## src/rtl/mc_controller_pkg.sv

```systemverilog
// Shared encodings for the multicycle MIPS main controller: opcodes, functs,
// ALU control codes, FSM state codes and the per-state strobe bundle.
package mc_controller_pkg;

  localparam int unsigned OP_W    = 6;
  localparam int unsigned STATE_W = 4;
  localparam int unsigned CTL_W   = 4;

  localparam logic [OP_W-1:0] OP_RTYPE = 6'b000000;
  localparam logic [OP_W-1:0] OP_LW    = 6'b100011;
  localparam logic [OP_W-1:0] OP_SW    = 6'b101011;
  localparam logic [OP_W-1:0] OP_BEQ   = 6'b000100;
  localparam logic [OP_W-1:0] OP_ADDI  = 6'b001000;
  localparam logic [OP_W-1:0] OP_J     = 6'b000010;

  localparam logic [OP_W-1:0] FN_ADD = 6'b100000;
  localparam logic [OP_W-1:0] FN_SUB = 6'b100010;
  localparam logic [OP_W-1:0] FN_AND = 6'b100100;
  localparam logic [OP_W-1:0] FN_OR  = 6'b100101;
  localparam logic [OP_W-1:0] FN_SLT = 6'b101010;

  localparam logic [CTL_W-1:0] ALU_AND = 4'b0000;
  localparam logic [CTL_W-1:0] ALU_OR  = 4'b0001;
  localparam logic [CTL_W-1:0] ALU_ADD = 4'b0010;
  localparam logic [CTL_W-1:0] ALU_SUB = 4'b0110;
  localparam logic [CTL_W-1:0] ALU_SLT = 4'b0111;

  localparam logic [1:0] ALUOP_ADD   = 2'b00;
  localparam logic [1:0] ALUOP_SUB   = 2'b01;
  localparam logic [1:0] ALUOP_FUNCT = 2'b10;

  localparam logic [STATE_W-1:0] S_RST    = 4'd0;
  localparam logic [STATE_W-1:0] S_FETCH  = 4'd1;
  localparam logic [STATE_W-1:0] S_DECODE = 4'd2;
  localparam logic [STATE_W-1:0] S_MEMADR = 4'd3;
  localparam logic [STATE_W-1:0] S_MEMRD  = 4'd4;
  localparam logic [STATE_W-1:0] S_MEMWB  = 4'd5;
  localparam logic [STATE_W-1:0] S_MEMWR  = 4'd6;
  localparam logic [STATE_W-1:0] S_RTEX   = 4'd7;
  localparam logic [STATE_W-1:0] S_RTWB   = 4'd8;
  localparam logic [STATE_W-1:0] S_BEQEX  = 4'd9;
  localparam logic [STATE_W-1:0] S_ADDIEX = 4'd10;
  localparam logic [STATE_W-1:0] S_ADDIWB = 4'd11;
  localparam logic [STATE_W-1:0] S_JEX    = 4'd12;

  typedef struct packed {
    logic       pcwrite;
    logic       branch;
    logic       iord;
    logic       memwrite;
    logic       irwrite;
    logic       regdst;
    logic       memtoreg;
    logic       regwrite;
    logic       alusrca;
    logic [1:0] alusrcb;
    logic [1:0] pcsrc;
    logic       illegal;
  } ctrl_t;

endpackage

```

## src/rtl/mc_controller_alu_decoder.sv

```systemverilog
// Combinational ALU decoder: maps aluop (and funct for R-type) to the 4-bit
// alucontrol code; funct_ok flags an unsupported R-type funct.
module mc_controller_alu_decoder
  import mc_controller_pkg::*;
(
  input  logic [1:0]       aluop,
  input  logic [OP_W-1:0]  funct,
  output logic [CTL_W-1:0] alucontrol,
  output logic             funct_ok
);

  always_comb begin
    alucontrol = ALU_ADD;
    funct_ok   = 1'b1;
    case (aluop)
      ALUOP_SUB:   alucontrol = ALU_SUB;
      ALUOP_FUNCT: begin
        case (funct)
          FN_ADD:  alucontrol = ALU_ADD;
          FN_SUB:  alucontrol = ALU_SUB;
          FN_AND:  alucontrol = ALU_AND;
          FN_OR:   alucontrol = ALU_OR;
          FN_SLT:  alucontrol = ALU_SLT;
          default: funct_ok   = 1'b0;
        endcase
      end
      default:     alucontrol = ALU_ADD;
    endcase
  end

endmodule

```

## src/rtl/mc_controller.sv

```systemverilog
// Multicycle MIPS main controller: Moore FSM stepping each instruction phase
// and driving the datapath strobes plus alucontrol for the downstream ALU.
module mc_controller
  import mc_controller_pkg::*;
(
  input  logic             clk,
  input  logic             reset_n,
  input  logic [OP_W-1:0]  op,
  input  logic [OP_W-1:0]  funct,
  input  logic             zero,
  output logic             pcen,
  output logic             iord,
  output logic             memwrite,
  output logic             irwrite,
  output logic             regdst,
  output logic             memtoreg,
  output logic             regwrite,
  output logic             alusrca,
  output logic [1:0]       alusrcb,
  output logic [1:0]       pcsrc,
  output logic [CTL_W-1:0] alucontrol,
  output logic             illegal
);

  logic [STATE_W-1:0] state_q, state_d;
  logic [1:0]         aluop;
  logic [CTL_W-1:0]   dec_ctl;
  logic               funct_ok;
  ctrl_t              ctrl;

  always_ff @(posedge clk or negedge reset_n) begin
    if (!reset_n) state_q <= S_RST;
    else          state_q <= state_d;
  end

  // aluop kept outside the strobe block so funct_ok feeds back without a loop
  always_comb begin
    aluop = ALUOP_ADD;
    if (state_q == S_RTEX)  aluop = ALUOP_FUNCT;
    if (state_q == S_BEQEX) aluop = ALUOP_SUB;
  end

  mc_controller_alu_decoder u_alu_dec (
    .aluop      (aluop),
    .funct      (funct),
    .alucontrol (dec_ctl),
    .funct_ok   (funct_ok)
  );

  always_comb begin
    ctrl    = '0;
    state_d = state_q;
    case (state_q)
      S_RST:    state_d = S_FETCH;
      S_FETCH: begin
        ctrl.irwrite = 1'b1;
        ctrl.pcwrite = 1'b1;
        ctrl.alusrcb = 2'b01;
        state_d      = S_DECODE;
      end
      S_DECODE: begin
        ctrl.alusrcb = 2'b11;
        case (op)
          OP_LW, OP_SW: state_d = S_MEMADR;
          OP_RTYPE:     state_d = S_RTEX;
          OP_BEQ:       state_d = S_BEQEX;
          OP_ADDI:      state_d = S_ADDIEX;
          OP_J:         state_d = S_JEX;
          default: begin
            ctrl.illegal = 1'b1;
            state_d      = S_FETCH;
          end
        endcase
      end
      S_MEMADR: begin
        ctrl.alusrca = 1'b1;
        ctrl.alusrcb = 2'b10;
        state_d      = (op == OP_SW) ? S_MEMWR : S_MEMRD;
      end
      S_MEMRD: begin
        ctrl.iord = 1'b1;
        state_d   = S_MEMWB;
      end
      S_MEMWB: begin
        ctrl.memtoreg = 1'b1;
        ctrl.regwrite = 1'b1;
        state_d       = S_FETCH;
      end
      S_MEMWR: begin
        ctrl.iord     = 1'b1;
        ctrl.memwrite = 1'b1;
        state_d       = S_FETCH;
      end
      S_RTEX: begin
        ctrl.alusrca = 1'b1;
        ctrl.illegal = ~funct_ok;
        state_d      = funct_ok ? S_RTWB : S_FETCH;
      end
      S_RTWB: begin
        ctrl.regdst   = 1'b1;
        ctrl.regwrite = 1'b1;
        state_d       = S_FETCH;
      end
      S_BEQEX: begin
        ctrl.alusrca = 1'b1;
        ctrl.pcsrc   = 2'b01;
        ctrl.branch  = 1'b1;
        state_d      = S_FETCH;
      end
      S_ADDIEX: begin
        ctrl.alusrca = 1'b1;
        ctrl.alusrcb = 2'b10;
        state_d      = S_ADDIWB;
      end
      S_ADDIWB: begin
        ctrl.regwrite = 1'b1;
        state_d       = S_FETCH;
      end
      S_JEX: begin
        ctrl.pcsrc   = 2'b10;
        ctrl.pcwrite = 1'b1;
        state_d      = S_FETCH;
      end
      default:  state_d = S_RST;
    endcase
  end

  assign pcen       = ctrl.pcwrite | (ctrl.branch & zero);
  assign iord       = ctrl.iord;
  assign memwrite   = ctrl.memwrite;
  assign irwrite    = ctrl.irwrite;
  assign regdst     = ctrl.regdst;
  assign memtoreg   = ctrl.memtoreg;
  assign regwrite   = ctrl.regwrite;
  assign alusrca    = ctrl.alusrca;
  assign alusrcb    = ctrl.alusrcb;
  assign pcsrc      = ctrl.pcsrc;
  assign illegal    = ctrl.illegal;
  assign alucontrol = (state_q == S_RST) ? '0 : dec_ctl;

endmodule

```

## config.mk

```make
export PLATFORM = ihp-sg13g2
export DESIGN_NAME = mc_controller
export DESIGN_NICKNAME = d
export VERILOG_FILES = /design/src/rtl/mc_controller_pkg.sv /design/src/rtl/mc_controller_alu_decoder.sv /design/src/rtl/mc_controller.sv
export SDC_FILE = /design/constraint.sdc
export NUM_CORES = 1
export LEC_CHECK = 0
export BUFFER_PORTS_ARGS = -buffer_cell sg13g2_buf_2
export CORE_AREA = 20 20 83 86
export CTS_BUF_LIST = sg13g2_buf_2
export DETAILED_ROUTE_END_ITERATION = 16
export DIE_AREA = 0 0 103 106
export GPL_TIMING_DRIVEN = 1
export PLACE_DENSITY = 0.5
export SYNTH_ARGS = -nofsm -noshare
export SYNTH_HDL_FRONTEND = slang
export SYNTH_SLANG_ARGS = --single-unit
```

## constraint.sdc

```tcl
create_clock -name clk -period 2.2 [get_ports clk]
set_input_delay 0.44 -clock clk [delete_from_list [all_inputs] [get_ports clk]]
set_output_delay 0.44 -clock clk [all_outputs]
set_load 0.01 [all_outputs]
```

## ihp-sg13g2_excerpts/config.mk

```make
# Excerpt of ihp-sg13g2/config.mk
# A value set with ?= is a default, which the design's own settings replace.
export DONT_USE_CELLS += \
sg13g2_lgcp_1 \
sg13g2_sighold \
sg13g2_slgcp_1 \
sg13g2_dfrbp_2
export MIN_ROUTING_LAYER    ?= Metal2
export MAX_ROUTING_LAYER    ?= Metal5
```

## ihp-sg13g2_excerpts/tech.lef

```lef
# Excerpt of ihp-sg13g2/lef/sg13g2_tech.lef
LAYER Metal1
  TYPE ROUTING ;
  DIRECTION HORIZONTAL ;
  PITCH 0.42 ;
  WIDTH 0.16 ;
END Metal1
LAYER Metal2
  TYPE ROUTING ;
  DIRECTION VERTICAL ;
  PITCH 0.48 ;
  WIDTH 0.20 ;
END Metal2
LAYER Metal3
  TYPE ROUTING ;
  DIRECTION HORIZONTAL ;
  PITCH 0.42 ;
  WIDTH 0.20 ;
END Metal3
LAYER Metal4
  TYPE ROUTING ;
  DIRECTION VERTICAL ;
  PITCH 0.48 ;
  WIDTH 0.20 ;
END Metal4
LAYER Metal5
  TYPE ROUTING ;
  DIRECTION HORIZONTAL ;
  PITCH 0.42 ;
  WIDTH 0.20 ;
END Metal5
# Excerpt of ihp-sg13g2/lef/sg13g2_stdcell.lef
SITE CoreSite
  CLASS CORE ;
  SIZE 0.48 BY 3.78 ;
END CoreSite
```

## ihp-sg13g2_excerpts/setRC.tcl

```tcl
# Excerpt of ihp-sg13g2/setRC.tcl
# kohm/um and pF/um, for estimates until the routed wires are extracted.
set_layer_rc -layer Metal2 -resistance 2.53519E-03 -capacitance 1.69121E-04
set_layer_rc -layer Metal3 -resistance 1.54329E-03 -capacitance 1.82832E-04
set_layer_rc -layer Metal4 -resistance 6.31424E-04 -capacitance 1.66454E-04
set_layer_rc -layer Metal5 -resistance 6.84051E-04 -capacitance 8.57431E-05
set_wire_rc -signal -resistance 2.07259E-03 -capacitance 1.73072E-04
set_wire_rc -clock -resistance 2.48603E-03 -capacitance 1.44812E-04
```

## ihp-sg13g2_excerpts/cells.lib

```liberty
/* Parts of the Liberty data used for synthesis and timing (excerpt, values as in the source).
   Cells: for some kinds of gate, the type with the most total area after synthesis of the first
   run. Some cells of the worst setup path after synthesis of the first run are included. Some of
   that path's arcs have their delay table, in full. Of an arc's conditions, only those that set its
   delay on the path are kept. The other tables are samples, cut to their first index points.
   Everything else is left out. */
/* ihp-sg13g2/lib/sg13g2_stdcell_typ_1p20V_25C.lib */
library (sg13g2_stdcell_typ_1p20V_25C) {
  delay_model : table_lookup;
  capacitive_load_unit (1,pf);
  leakage_power_unit : "1pW";
  time_unit : "1ns";
  voltage_unit : "1V";
  nom_temperature : 25;
  nom_voltage : 1.2;
  operating_conditions (sg13g2_stdcell_typ_1p20V_25C) {
    process : 1;
    temperature : 25;
    voltage : 1.2;
  }
  lu_table_template (TIMING_DELAY_7x7ds1) {
    variable_1 : input_net_transition;
    variable_2 : total_output_net_capacitance;
  }
  power_lut_template (passive_POWER_7x1ds1) {
    variable_1 : input_transition_time;
  }
  cell (sg13g2_a21oi_1) {
    area : 9.072;
    cell_leakage_power : 114.477;
    pin (Y) {
      direction : "output";
      function : "!((A1*A2)+B1)";
      max_capacitance : 0.3;
    }
    pin (A1) {
      direction : "input";
      capacitance : 0.00301392;
    }
    pin (A2) {
      direction : "input";
      capacitance : 0.00304949;
    }
    pin (B1) {
      direction : "input";
      capacitance : 0.00287829;
    }
  }
  cell (sg13g2_dfrbpq_1) {
    area : 48.9888;
    cell_leakage_power : 510.516;
    pin (Q) {
      direction : "output";
      function : "IQ";
      max_capacitance : 0.3;
    }
    pin (CLK) {
      direction : "input";
      capacitance : 0.00276968;
      internal_power () {
        rise_power (passive_POWER_7x1ds1) {
          index_1 ("0.0186, 0.0966, 0.174");
          values ( \
            "0.0110468, 0.0106605, 0.0106869" \
          );
        }
      }
    }
    pin (D) {
      direction : "input";
      capacitance : 0.00141962;
    }
    pin (RESET_B) {
      direction : "input";
      capacitance : 0.00508666;
    }
    ff (IQ,IQN) {
      clear : "RESET_B'";
      clocked_on : "CLK";
      next_state : "D";
    }
  }
  cell (sg13g2_mux2_1) {
    area : 18.144;
    pin (X) {
      direction : "output";
      function : "(!S*A0)+(S*A1)";
      max_capacitance : 0.3;
      timing () {
        related_pin : "S";
        timing_sense : negative_unate;
        timing_type : combinational;
        when : "(A0 * !A1)";
        cell_fall (TIMING_DELAY_7x7ds1) {
          index_1 ("0.0186, 0.0966, 0.174, 0.3294, 0.6408, 1.263, 2.5074");
          index_2 ("0.001, 0.0234, 0.039, 0.0648, 0.108, 0.18, 0.3");
          values ( \
            "0.138607, 0.204684, 0.240811, 0.299048, 0.395457, 0.555442, 0.821987", \
            "0.171992, 0.237997, 0.274246, 0.332492, 0.428918, 0.58914, 0.855724", \
            "0.193266, 0.259153, 0.295551, 0.353757, 0.450214, 0.610351, 0.876965", \
            "0.223782, 0.289763, 0.326061, 0.384371, 0.480781, 0.640974, 0.90745", \
            "0.268417, 0.334422, 0.370815, 0.429111, 0.525507, 0.685743, 0.952196", \
            "0.330238, 0.396961, 0.433315, 0.491585, 0.588106, 0.748273, 1.01484", \
            "0.412935, 0.481315, 0.517845, 0.576458, 0.672935, 0.833431, 1.0999" \
          );
        }
      }
    }
    pin (A0) {
      direction : "input";
      capacitance : 0.00278055;
    }
    pin (A1) {
      direction : "input";
      capacitance : 0.00288461;
    }
    pin (S) {
      direction : "input";
      capacitance : 0.00505031;
    }
  }
  cell (sg13g2_nand2b_1) {
    area : 9.072;
    cell_leakage_power : 128.618;
    pin (Y) {
      direction : "output";
      function : "!(!A_N*B)";
      max_capacitance : 0.3;
    }
    pin (A_N) {
      direction : "input";
      capacitance : 0.00224218;
    }
    pin (B) {
      direction : "input";
      capacitance : 0.00302537;
    }
  }
  cell (sg13g2_nor3_1) {
    area : 9.072;
    pin (Y) {
      direction : "output";
      function : "!(A+B+C)";
      max_capacitance : 0.3;
      timing () {
        related_pin : "C";
        timing_sense : negative_unate;
        timing_type : combinational;
        cell_rise (TIMING_DELAY_7x7ds1) {
          index_1 ("0.0186, 0.0966, 0.174, 0.3294, 0.6408, 1.263, 2.5074");
          index_2 ("0.001, 0.0234, 0.039, 0.0648, 0.108, 0.18, 0.3");
          values ( \
            "0.05497, 0.255903, 0.392517, 0.618077, 0.995398, 1.62475, 2.67217", \
            "0.079928, 0.28532, 0.42247, 0.648649, 1.02742, 1.6559, 2.70405", \
            "0.0963977, 0.315647, 0.452484, 0.678887, 1.0568, 1.68655, 2.73439", \
            "0.11943, 0.375461, 0.516709, 0.74326, 1.12112, 1.75048, 2.79877", \
            "0.152682, 0.473243, 0.633798, 0.873176, 1.25466, 1.88333, 2.93113", \
            "0.200094, 0.611651, 0.809913, 1.09075, 1.50509, 2.14683, 3.19143", \
            "0.268871, 0.802406, 1.05985, 1.41127, 1.91209, 2.6306, 3.7215" \
          );
        }
      }
    }
    pin (A) {
      direction : "input";
      capacitance : 0.00301098;
    }
    pin (B) {
      direction : "input";
      capacitance : 0.00302226;
    }
    pin (C) {
      direction : "input";
      capacitance : 0.00289876;
    }
  }
  cell (sg13g2_or3_1) {
    area : 12.7008;
    pin (X) {
      direction : "output";
      function : "(A+B+C)";
      max_capacitance : 0.3;
      timing () {
        related_pin : "C";
        timing_sense : positive_unate;
        timing_type : combinational;
        cell_rise (TIMING_DELAY_7x7ds1) {
          index_1 ("0.0186, 0.0966, 0.174, 0.3294, 0.6408, 1.263, 2.5074");
          index_2 ("0.001, 0.0234, 0.039, 0.0648, 0.108, 0.18, 0.3");
          values ( \
            "0.0563994, 0.122522, 0.165827, 0.23746, 0.356866, 0.555543, 0.886858", \
            "0.0926472, 0.159668, 0.203109, 0.274635, 0.393988, 0.593737, 0.924488", \
            "0.11542, 0.183625, 0.2273, 0.298759, 0.418055, 0.617061, 0.948263", \
            "0.147481, 0.219189, 0.262248, 0.333426, 0.452762, 0.651883, 0.982768", \
            "0.191863, 0.271665, 0.314704, 0.385793, 0.504485, 0.702911, 1.03452", \
            "0.24877, 0.34367, 0.387653, 0.458886, 0.576995, 0.775897, 1.10679", \
            "0.318569, 0.438842, 0.487525, 0.560107, 0.680719, 0.877619, 1.20917" \
          );
        }
      }
    }
    pin (A) {
      direction : "input";
      capacitance : 0.00259423;
    }
    pin (B) {
      direction : "input";
      capacitance : 0.00252763;
    }
    pin (C) {
      direction : "input";
      capacitance : 0.00240308;
    }
  }
}
```

== Word-level counts from Yosys, hierarchy flattened ==
Index checks and enable logic that the tools add are counted.

* Register bits after elaboration: 4
* Input bits: 15
* Output and inout bits: 17
* Word-level logic and storage cells: 63

* Eq/ne operators: 24
* Mux-type cells: 24
* Bitwise logic cells: 3
* Reductions and logical operators: 11

{| class="wikitable"
|+ Operator list
! cell !! count
|-
| 6-bit == test (second input constant) || 7
|-
| 4-bit one-hot mux with 7 select lines || 1
|-
| 4-bit == test (second input constant) || 5
|-
| 4-bit one-hot mux with 5 select lines || 1
|-
| 4-bit by 3-bit == test with 1-bit output (second input constant) || 4
|-
| 1-bit two-way mux || 12
|-
| 3-bit one-hot mux with 4 select lines || 1
|-
| 4-bit by 2-bit == test with 1-bit output (second input constant) || 2
|-
| 4-bit two-way mux || 2
|-
| 4-bit one-hot mux with 2 select lines || 1
|-
| 2-bit OR reduction || 4
|-
| 7-bit OR reduction || 1
|-
| 6-bit by 2-bit == test with 1-bit output (second input constant) || 1
|-
| 6-bit by 3-bit == test with 1-bit output (second input constant) || 1
|-
| 6-bit by 4-bit == test with 1-bit output (second input constant) || 1
|-
| 6-bit zero test || 1
|-
| 2-bit two-way mux || 3
|-
| 2-bit one-hot mux with 3 select lines || 1
|-
| 6-bit OR reduction || 1
|-
| 5-bit OR reduction || 1
|-
| 4-bit by 1-bit == test with 1-bit output (second input constant) || 1
|-
| 4-bit zero test || 1
|-
| 2-bit one-hot mux with 2 select lines || 1
|-
| 4-bit OR reduction || 1
|-
| 7 further kinds || 7
|}

== Logic depth before layout (Yosys ltp) ==
Gate-level depths: netlist of the first run.

* Word-level depth: 7
* Mapped depth: 5
* Gate-level depth less buffers: 4

== Cells and area by module ==
From an unflattened synthesis of the first run, not the netlist that was laid out.

* Cell total of the unflattened synthesis: 98
* Area total of the unflattened synthesis: 1,115.8 µm²

{| class="wikitable"
|+ Modules (own cells, without submodules)
! module !! instances !! cells an instance !! area each (µm²) !! seq. area each (µm²)
|-
| mc_controller || 1 || 78 || 930.7 || 196.0
|-
| mc_controller_alu_decoder || 1 || 20 || 185.1 || 0.0
|}

== Worst setup path after synthesis of the first run ==
No wires, ideal clock.

* Kind: input to output
* Start: in funct[1]
* End: out illegal
* Arrival time: 0.863 ns
* Required time: 1.760 ns
* Setup slack: 0.897 ns
* Stages: 4
* Path buffers: 0
* Cell sequence: mux2_1 -> nor3_1 -> or3_1 -> o21ai_1

* Word-level cells in the longest chain between the ends: 6
* Elaborated cells between the ends (all ways): 10
* Those cells by class: 5 x eq/ne; 3 x mux; 1 x bitwise; 1 x reduce/logical

{| class="wikitable"
|+ Ends and longest elaborated chain
! element !! RTL line !! source
|-
| start: declaration || mc_controller.sv:9 || <nowiki>input logic [OP_W-1:0] funct,</nowiki>
|-
| 6-bit == test || mc_controller_alu_decoder.sv:18 || <nowiki>case (funct)</nowiki>
|-
| 5-bit OR reduction (no source line) (*) || n/a ||
|-
| 1-bit two-way mux (*) || mc_controller_alu_decoder.sv:18 ||
|-
| 1-bit two-way mux (*) || mc_controller_alu_decoder.sv:15 || <nowiki>case (aluop)</nowiki>
|-
| 1-bit NOT (*) || mc_controller.sv:96 || <nowiki>ctrl.illegal = ~funct_ok;</nowiki>
|-
| 1-bit one-hot mux with 2 select lines (*) || mc_controller.sv:53 || <nowiki>case (state_q)</nowiki>
|-
| end: declaration || mc_controller.sv:22 || <nowiki>output logic illegal</nowiki>
|}

Mark *: on every way between the ends. The rest lies on a longest branch, timed or not.

== Final worst setup path of the first run ==
* Start: reg state_q[2]
* End: out alucontrol[0]

* Word-level cells in the longest chain between the ends: 6
* Elaborated cells between the ends (all ways): 9
* Those cells by class: 4 x eq/ne; 4 x mux; 1 x reduce/logical

{| class="wikitable"
|+ Ends and longest elaborated chain
! element !! RTL line !! source
|-
| start: declaration || mc_controller.sv:25 || <nowiki>logic [STATE_W-1:0] state_q, state_d;</nowiki>
|-
| start signal: assignment || mc_controller.sv:33 || <nowiki>else state_q <= state_d;</nowiki>
|-
| 4-bit by 3-bit == test with 1-bit output || mc_controller.sv:39 || <nowiki>if (state_q == S_RTEX) aluop = ALUOP_FUNCT;</nowiki>
|-
| 2-bit two-way mux || mc_controller.sv:39 ||
|-
| 2-bit two-way mux || mc_controller.sv:40 || <nowiki>if (state_q == S_BEQEX) aluop = ALUOP_SUB;</nowiki>
|-
| 2-bit == test / 2-bit by 1-bit == test with 1-bit output (equally long branches) || mc_controller_alu_decoder.sv:15 ||
|-
| 4-bit one-hot mux with 2 select lines || mc_controller_alu_decoder.sv:15 ||
|-
| 4-bit two-way mux (*) || mc_controller.sv:139 || <nowiki>assign alucontrol = (state_q == S_RST) ? '0 : dec_ctl;</nowiki>
|-
| end: declaration || mc_controller.sv:21 || <nowiki>output logic [CTL_W-1:0] alucontrol,</nowiki>
|}

Marks and branches as above.

== Cells and area after synthesis of the first run, for the excerpt's cell types ==
{| class="wikitable"
|+ Instances and area
! cell type !! count !! area of all instances (µm²)
|-
| dfrbpq_1 || 4 || 196.0
|-
| nand2b_1 || 8 || 72.6
|-
| a21oi_1 || 7 || 63.5
|-
| nor3_1 || 5 || 45.4
|-
| mux2_1 || 2 || 36.3
|-
| or3_1 || 2 || 25.4
|-
| types not in the excerpt (23) || 60 || 578.7
|-
| total || 88 || 1,017.8
|}

== Worst setup path after synthesis of the first run, arc by arc ==
No wires, ideal clock.

* Kind: input to output
* Input arrival: 0.4400 ns

{| class="wikitable"
|+ Arcs
! cell type !! arc !! edge in and out !! input transition (ns) !! output load (pF) !! cell delay (ns)
|-
| mux2_1 || S to X || rise to fall || 0.0000 || 0.0057 || 0.1444
|-
| nor3_1 || C to Y || fall to rise || 0.0423 || 0.0055 || 0.1031
|-
| or3_1 || C to X || rise to rise || 0.1104 || 0.0033 || 0.1036
|-
| o21ai_1 || B1 to Y || rise to fall || 0.0279 || 0.0100 || 0.0720
|}

* Arrival time: 0.8631 ns
* Required time: 1.7600 ns
* Setup slack: 0.8969 ns

==> reports/results.txt, run 1 <==
Placed cell areas: 0.001265 mm^2
Fillers: 276
Synth Cell Area: 0.001018 mm^2
# rows: 16
Vias: 683
Largest register by flop count: state_q
Die area: 0.01092 mm^2
CTS Hold Bufs: 0
Worst flop-to-flop path endpoint: state_q[3]
Min Tclk post-route: 1551 ps
Slew of the pin with the lowest slew margin: 214.0 ps
Bufs and invs on worst path: 2
Syn_area_per_cell: 11.57 um^2
Clock buffer depth: 2
CTS Root Cell: buf_2
Outcome: complete, no violations
Hold/Removal Path Class: reg2reg
Number of synthesis warnings: 1
IO Pins: 32
Skew-Pair Late Insertion Delay: 130 ps
Flip-flop count of the largest register after layout: 4
Clock Pin Slew Worst Setup and Hold Paths: 30 ps
Routability Congestion: 0.5277
Post-DP HPWL: 2296 um
Port bufs: 30
Critical Path Fanout Max: 7
Worst path max stage delay: 220 ps
Diodes inserted: 0
Static leakage: 156.7 nW
Regs by FF count: state_q x4
TritonRoute pass-1 iters: 2
Total gr overflow: 0
DR iter-0 viols: 66
Detail Route Antenna Nets: 0
CTS sink count: 4
Seq cells post-synth: 4
Post-CTS Resized: 0
Crit path DAT: 1110 ps
Crit path cell chain: buf_1 -> nand2b_1 -> nor3_2 -> nor2b_1 -> buf_2
Clock Skews: 0.3628 ps
Mapped Cells: 88
RR Startpoint: state_q[2]
Synthesis-to-layout area growth: 26.92%
DRC: 0
# setup viols final: 0
R2R setup slack: 1170 ps
Crit-path slowest cell: dfrbpq_1
Initial antenna violation count: 0
Tcrit/Tclk final: 70.48%
Vias in the first global route: 708
Post-Route WL: 2705 um
H-tree Lvls: 1
Final Max Tran Viols: 0
Vias per cell: 5.645
Final worst slack: 649.4 ps
CTS tree: built
Maximum vdd drop: 1515 uV
Crit path capture: alucontrol[0]
Reg2Reg Depth: 5
Pwr dens: 370.5 mW/mm^2
Worst path required time: 1760 ps
Post-CTS Setup Inserts: 0
Final net count: 138
Setup crit start kind: flop
Die width: 103 um
Fin. Hold Viols: 0
Wire per inst: 22.36 um
Setup Crit Path Kind: reg2out
Seq/Total Area, Yosys: 19.25%
Tap Count: 0
Pre-CTS setup slack: 714.4 ps
Netlist cell types: 29
Pin count of the biggest net entering global routing: 9
Multi-input logic area: 738.5 um^2
Finished Cell Area: 0.001292 mm^2
Instance count on the critical path: 5
Layout cell share with drive strength beyond 1: 29.75%
Top Family by Delay on Critical Path: simple AND/OR/NAND/NOR gates
Gr usage total: 3.478%
Syn Nets: 103
Pins over their fanout limit: 0
Setup TNS: 0 ps
Seq. cell area: 196.0 um^2
Slew headroom: 91.47%
Max Fclk: 0.6449 GHz
Number of CTS-inserted buffers: 3
CP Capture Type: primary output
Core area: 0.003774 mm^2
Total of max-cap violations: 0
Starting Density: 26.97%
Total power: 0.4786 mW
Die height: 106 um
RSZ-0062 raised after global routing: no
First-pass GRT wire length: 4168 um
Crit path launch: state_q[2]
-- Yosys cell counts, drive strengths merged --
cell type | n | area [um^2]
nor3 | 6 | 61.69
inv | 4 | 21.77
or4 | 1 | 14.52
nand2 | 7 | 50.80
xor2 | 2 | 29.03
a22oi | 3 | 32.55
nor2b | 6 | 54.43
mux2 | 2 | 36.29
dfrbpq | 4 | 196.0
or2 | 2 | 18.14
or3 | 2 | 25.40
nand3b | 1 | 12.70
nor4 | 3 | 43.55
and2 | 5 | 45.36
nand4 | 1 | 10.89
a21oi | 7 | 63.50
nor2 | 9 | 68.95
o21ai | 7 | 63.50
nand2b | 8 | 72.58
a21o | 2 | 25.40
nand3 | 1 | 9.072
buf | 4 | 54.43
tielo | 1 | 7.258
-- cells in the final DEF (no fill, tap or decap) --
cell type	netlist	final
buf_2	1	33
nand2b_1	8	8
nor2_1	8	8
nand2_1	7	7
a21oi_1	7	7
o21ai_1	7	7
nor2b_1	6	6
nor3_1	5	5
and2_1	5	5
inv_1	4	4
buf_1	1	4
dfrbpq_1	4	4
a22oi_1	3	3
nor4_1	2	2
mux2_1	2	2
or2_1	2	2
xor2_1	2	2
a21o_1	2	2
or3_1	2	2
nor2_2	1	1
nor3_2	1	1
nor4_2	1	1
nand4_1	1	1
nand3_1	1	1
nand3b_1	1	1
or4_1	1	1
tielo	1	1
-- where the power goes --
part           switching, mW  total, mW  internal, mW
clock network         0.0164     0.0430        0.0265
registers             0.0140      0.147         0.133
logic                  0.158      0.289         0.131
-- worst reg2reg max path: stages (launching register included) --
cell and delay, ps:
dfrbpq_1 220, buf_1 170, nand2b_1 190, nor3_2 180, a22oi_1 100, o21ai_1 50
-- stage by stage --
step,hold slack [ps],util (%),std cells
after floorplan,372.0,-,88
after detailed placement,346.5,33.51,118
after CTS,352.0,34.23,121
final,354.5,34.23,121
after global placement,353.2,33.51,118
after global routing,376.1,34.23,121
-- worst min path at each step --
stage,start,endpoint,cells past startpoint
2_1_floorplan,state_q[3],state_q[2],2
3_3_place_gp,state_q[3],state_q[2],1
3_5_place_dp,state_q[3],state_q[2],1
4_1_cts,state_q[3],state_q[2],1
5_1_grt,state_q[3],state_q[2],1
6_report,state_q[3],state_q[2],1
-- cell type report --
class | count | share of cell area [%]
Multi-Input combinational cell | 75 | 57.16
Timing Repair Buffer | 34 | 23.31
Sequential cell | 4 | 15.17
Clock buffer | 3 | 2.107
Inverter | 4 | 1.685
Tie cell | 1 | 0.5618
-- cell families (layout without fill, tap and decap cells) --
group | after synthesis | count (layout) | synth area share, %
flip-flops | 4 | 4 | 19.25
AND/OR/NAND/NOR | 52 | 52 | 47.96
multiplexers | 2 | 2 | 3.565
other | 1 | 1 | 0.7131
XOR/XNOR | 2 | 2 | 2.852
buffers and inverters | 8 | 41 | 7.487
AO/OA/AOI/OAI | 19 | 19 | 18.17
-- layer usage --
metal / global-route usage, % / wire [um] / up-vias
Metal5: 0 / 0 / -
Metal3: 5.826 / 1310 / 2
Metal4: 0 / 2 / 0
Metal1: - / - / 369
Metal2: 8.460 / 1392 / 312
Power figures use the tool's default switching activity.
==> inputs of run 2 (changes only) <==
Settings changed: PLACE_DENSITY 0.5 to 0.52.
Clock period 2.2 ns to 1.3 ns, I/O delays scaled along.
==> run 2 against run 1 <==
  * Design area grew 0.70%
  * Sequential share of layout area down 0.11 points
  * Sequential power increased by 75%
  * Total power is 69% higher
  * First-iteration DRC count down 30%
  * Largest power group unchanged
==> reports/results.txt, run 2 (synthesis results as in run 1) <==
Outcome: complete, no violations
Top sig layer: Metal3
Clock buffer depth: 2 (unchanged)
Port bufs: 30 (unchanged)
Vias per cell: 5.598 (-0.82%)
Setup crit start kind: flop
Finished Cell Area: 0.001301 mm^2 (+0.70%)
Commonest non-fill, non-tap cells in the layout: 34 x buf_2, 8 x nand2b_1, 8 x nor2_1
Starting Density: 26.97% (unchanged)
Setup Crit Path Kind: reg2out
Tap Count: 0 (unchanged)
Placed cell areas: 0.001272 mm^2 (+0.57%)
Total gr overflow: 0 (unchanged)
Worst path max stage delay: 210 ps (about the same)
Pwr dens: 622.8 mW/mm^2 (+68%)
Synthesis-to-layout area growth: 27.81%
H-tree Lvls: 1 (unchanged)
Tcrit/Tclk final: 91.64%
CTS tree: built
CP Capture Type: primary output
Regs by FF count: state_q x4
Finished Core Util: 34.47% (+0.24 points)
Wire length on Metal4: 0 um (-100%)
Total power: 0.8102 mW (+69%)
Flip-flop count of the largest register after layout: 4 (unchanged)
Final Max Tran Viols: 0 (unchanged)
Crit-path slowest cell: dfrbpq_1
Pin count of the biggest net entering global routing: 9 (unchanged)
Most common cell after layout, fill and taps aside: buf_2
Maximum vdd drop: 1911 uV (+26%)
# rows: 16 (unchanged)
Die area: 0.01092 mm^2 (unchanged)
Finished Layout Cells: 122 (+0.83%)
First-pass GRT wire length: 4413 um (+5.9%)
# setup viols final: 0 (unchanged)
DRC: 0 (unchanged)
Critical Path Fanout Max: 5 (-2)
Final worst slack: 108.7 ps (-540.7 ps)
Hold/Removal Path Class: in2async
Vias: 683 (unchanged)
Largest register by flop count: state_q
Clock Skews: 0.8819 ps (+0.5192 ps)
Diodes inserted: 0 (unchanged)
Detail Route Antenna Nets: 0 (unchanged)
Die width: 103 um (unchanged)
Static leakage: 157.3 nW (+0.38%)
Clock Pin Slew Worst Setup and Hold Paths: 30 ps (about the same)
Wire per inst: 22.29 um (-0.31%)
Crit path DAT: 930 ps (-180 ps)
Bufs and invs on worst path: 1 (-1)
Worst path required time: 1040 ps (-720 ps)
Post-DP HPWL: 2311 um (+0.63%)
Core area: 0.003774 mm^2 (unchanged)
Slew headroom: 92.10% (+0.63 points)
Slew of the pin with the lowest slew margin: 198.2 ps (-15.78 ps)
Pre-CTS setup slack: 166.7 ps (-547.6 ps)
CTS sink count: 4 (unchanged)
Pins over their fanout limit: 0 (unchanged)
Crit path cell chain: nand2b_1 -> nor3_2 -> a21o_1 -> buf_2
Gr usage total: 3.603% (+0.13 points)
Die height: 106 um (unchanged)
Vias in the first global route: 740 (+4.5%)
Min Tclk post-route: 1191 ps
Routability Congestion: 0.5560 (+5.4%)
Layout cell share with drive strength beyond 1: 30.33% (+0.58 points)
Post-Route WL: 2719 um (+0.52%)
Number of CTS-inserted buffers: 3 (unchanged)
Setup TNS: 0 ps (unchanged)
Placed cell count: 119 (+0.85%)
Initial antenna violation count: 0 (unchanged)
DR iter-0 viols: 46 (-30%)
IO Pins: 32 (unchanged)
CTS Root Cell: buf_2
Max Fclk: 0.8394 GHz
Fin Hold WS: 321.4 ps (-33.15 ps)
TritonRoute pass-1 iters: 3 (+1)
Metal2 WL: 1385 um (-0.50%)
Top Family by Delay on Critical Path: simple AND/OR/NAND/NOR gates
Final net count: 139 (+0.72%)
Metal3 routed WL: 1333 um (+1.8%)
Post-CTS Setup Inserts: 0 (unchanged)
Skew-Pair Late Insertion Delay: 140 ps (about the same)
Total of max-cap violations: 0 (unchanged)
Fin. Hold Viols: 0 (unchanged)
RSZ-0062 raised after global routing: no
-- run 2: cell types whose count changed in the layout (fill, tap and decap cells not counted), sizes merged --
cell  previous run  this run
buf             37        38
-- run 2: worst paths after layout --
path / from / endpoint / slack (ps) / depth (start not counted)
setup / recovery: state_q[3] / alucontrol[2] / 110 / 4
hold / removal: reset_n / state_q[3] / 320 / 1
setup reg to reg: state_q[2] / state_q[0] / 390 / 5
hold reg to reg: state_q[0] / state_q[0] / 420 / 3
max in group asynchronous: reset_n / state_q[2] / 960 / 1
min in group clk: op[0] / state_q[3] / 380 / 4
-- run 2: worst reg2reg max path, stage delays in order, from the launching register on --
cell,delay (ps)
dfrbpq_1,200
buf_1,140
and2_1,140
o21ai_1,100
nand3_1,90
a21oi_1,100
-- run 2: layout make-up --
class / instances / area, um^2
inverter: 4 / 21.77
multi-input combinational: 75 / 738.5
clock buffer: 3 / 27.22
timing repair buffer: 35 / 310.3
sequential: 4 / 196.0
tie: 1 / 7.258
fill: 269 / 2473
-- run 2: power breakdown --
| part | total [mW] | internal, mW | switching [mW] |
|---|---|---|---|
| Clock | 0.0756 | 0.0450 | 0.0305 |
| Combinational | 0.477 | 0.222 | 0.255 |
| Sequential | 0.257 | 0.224 | 0.0331 |
-- run 2: routing by layer --
metal | vias to the layer above | track usage, %
Metal1 | 371 | -
Metal2 | 312 | 8.598
Metal3 | 0 | 6.155
Metal4 | 0 | 0
Metal5 | - | 0
-- run 2: what timing repair did --
item / 4_1_cts / 5_1_grt
setup endpoints to repair: 0 / 1
gates resized for setup: 0 / 1
hold buffers: 0 / 0
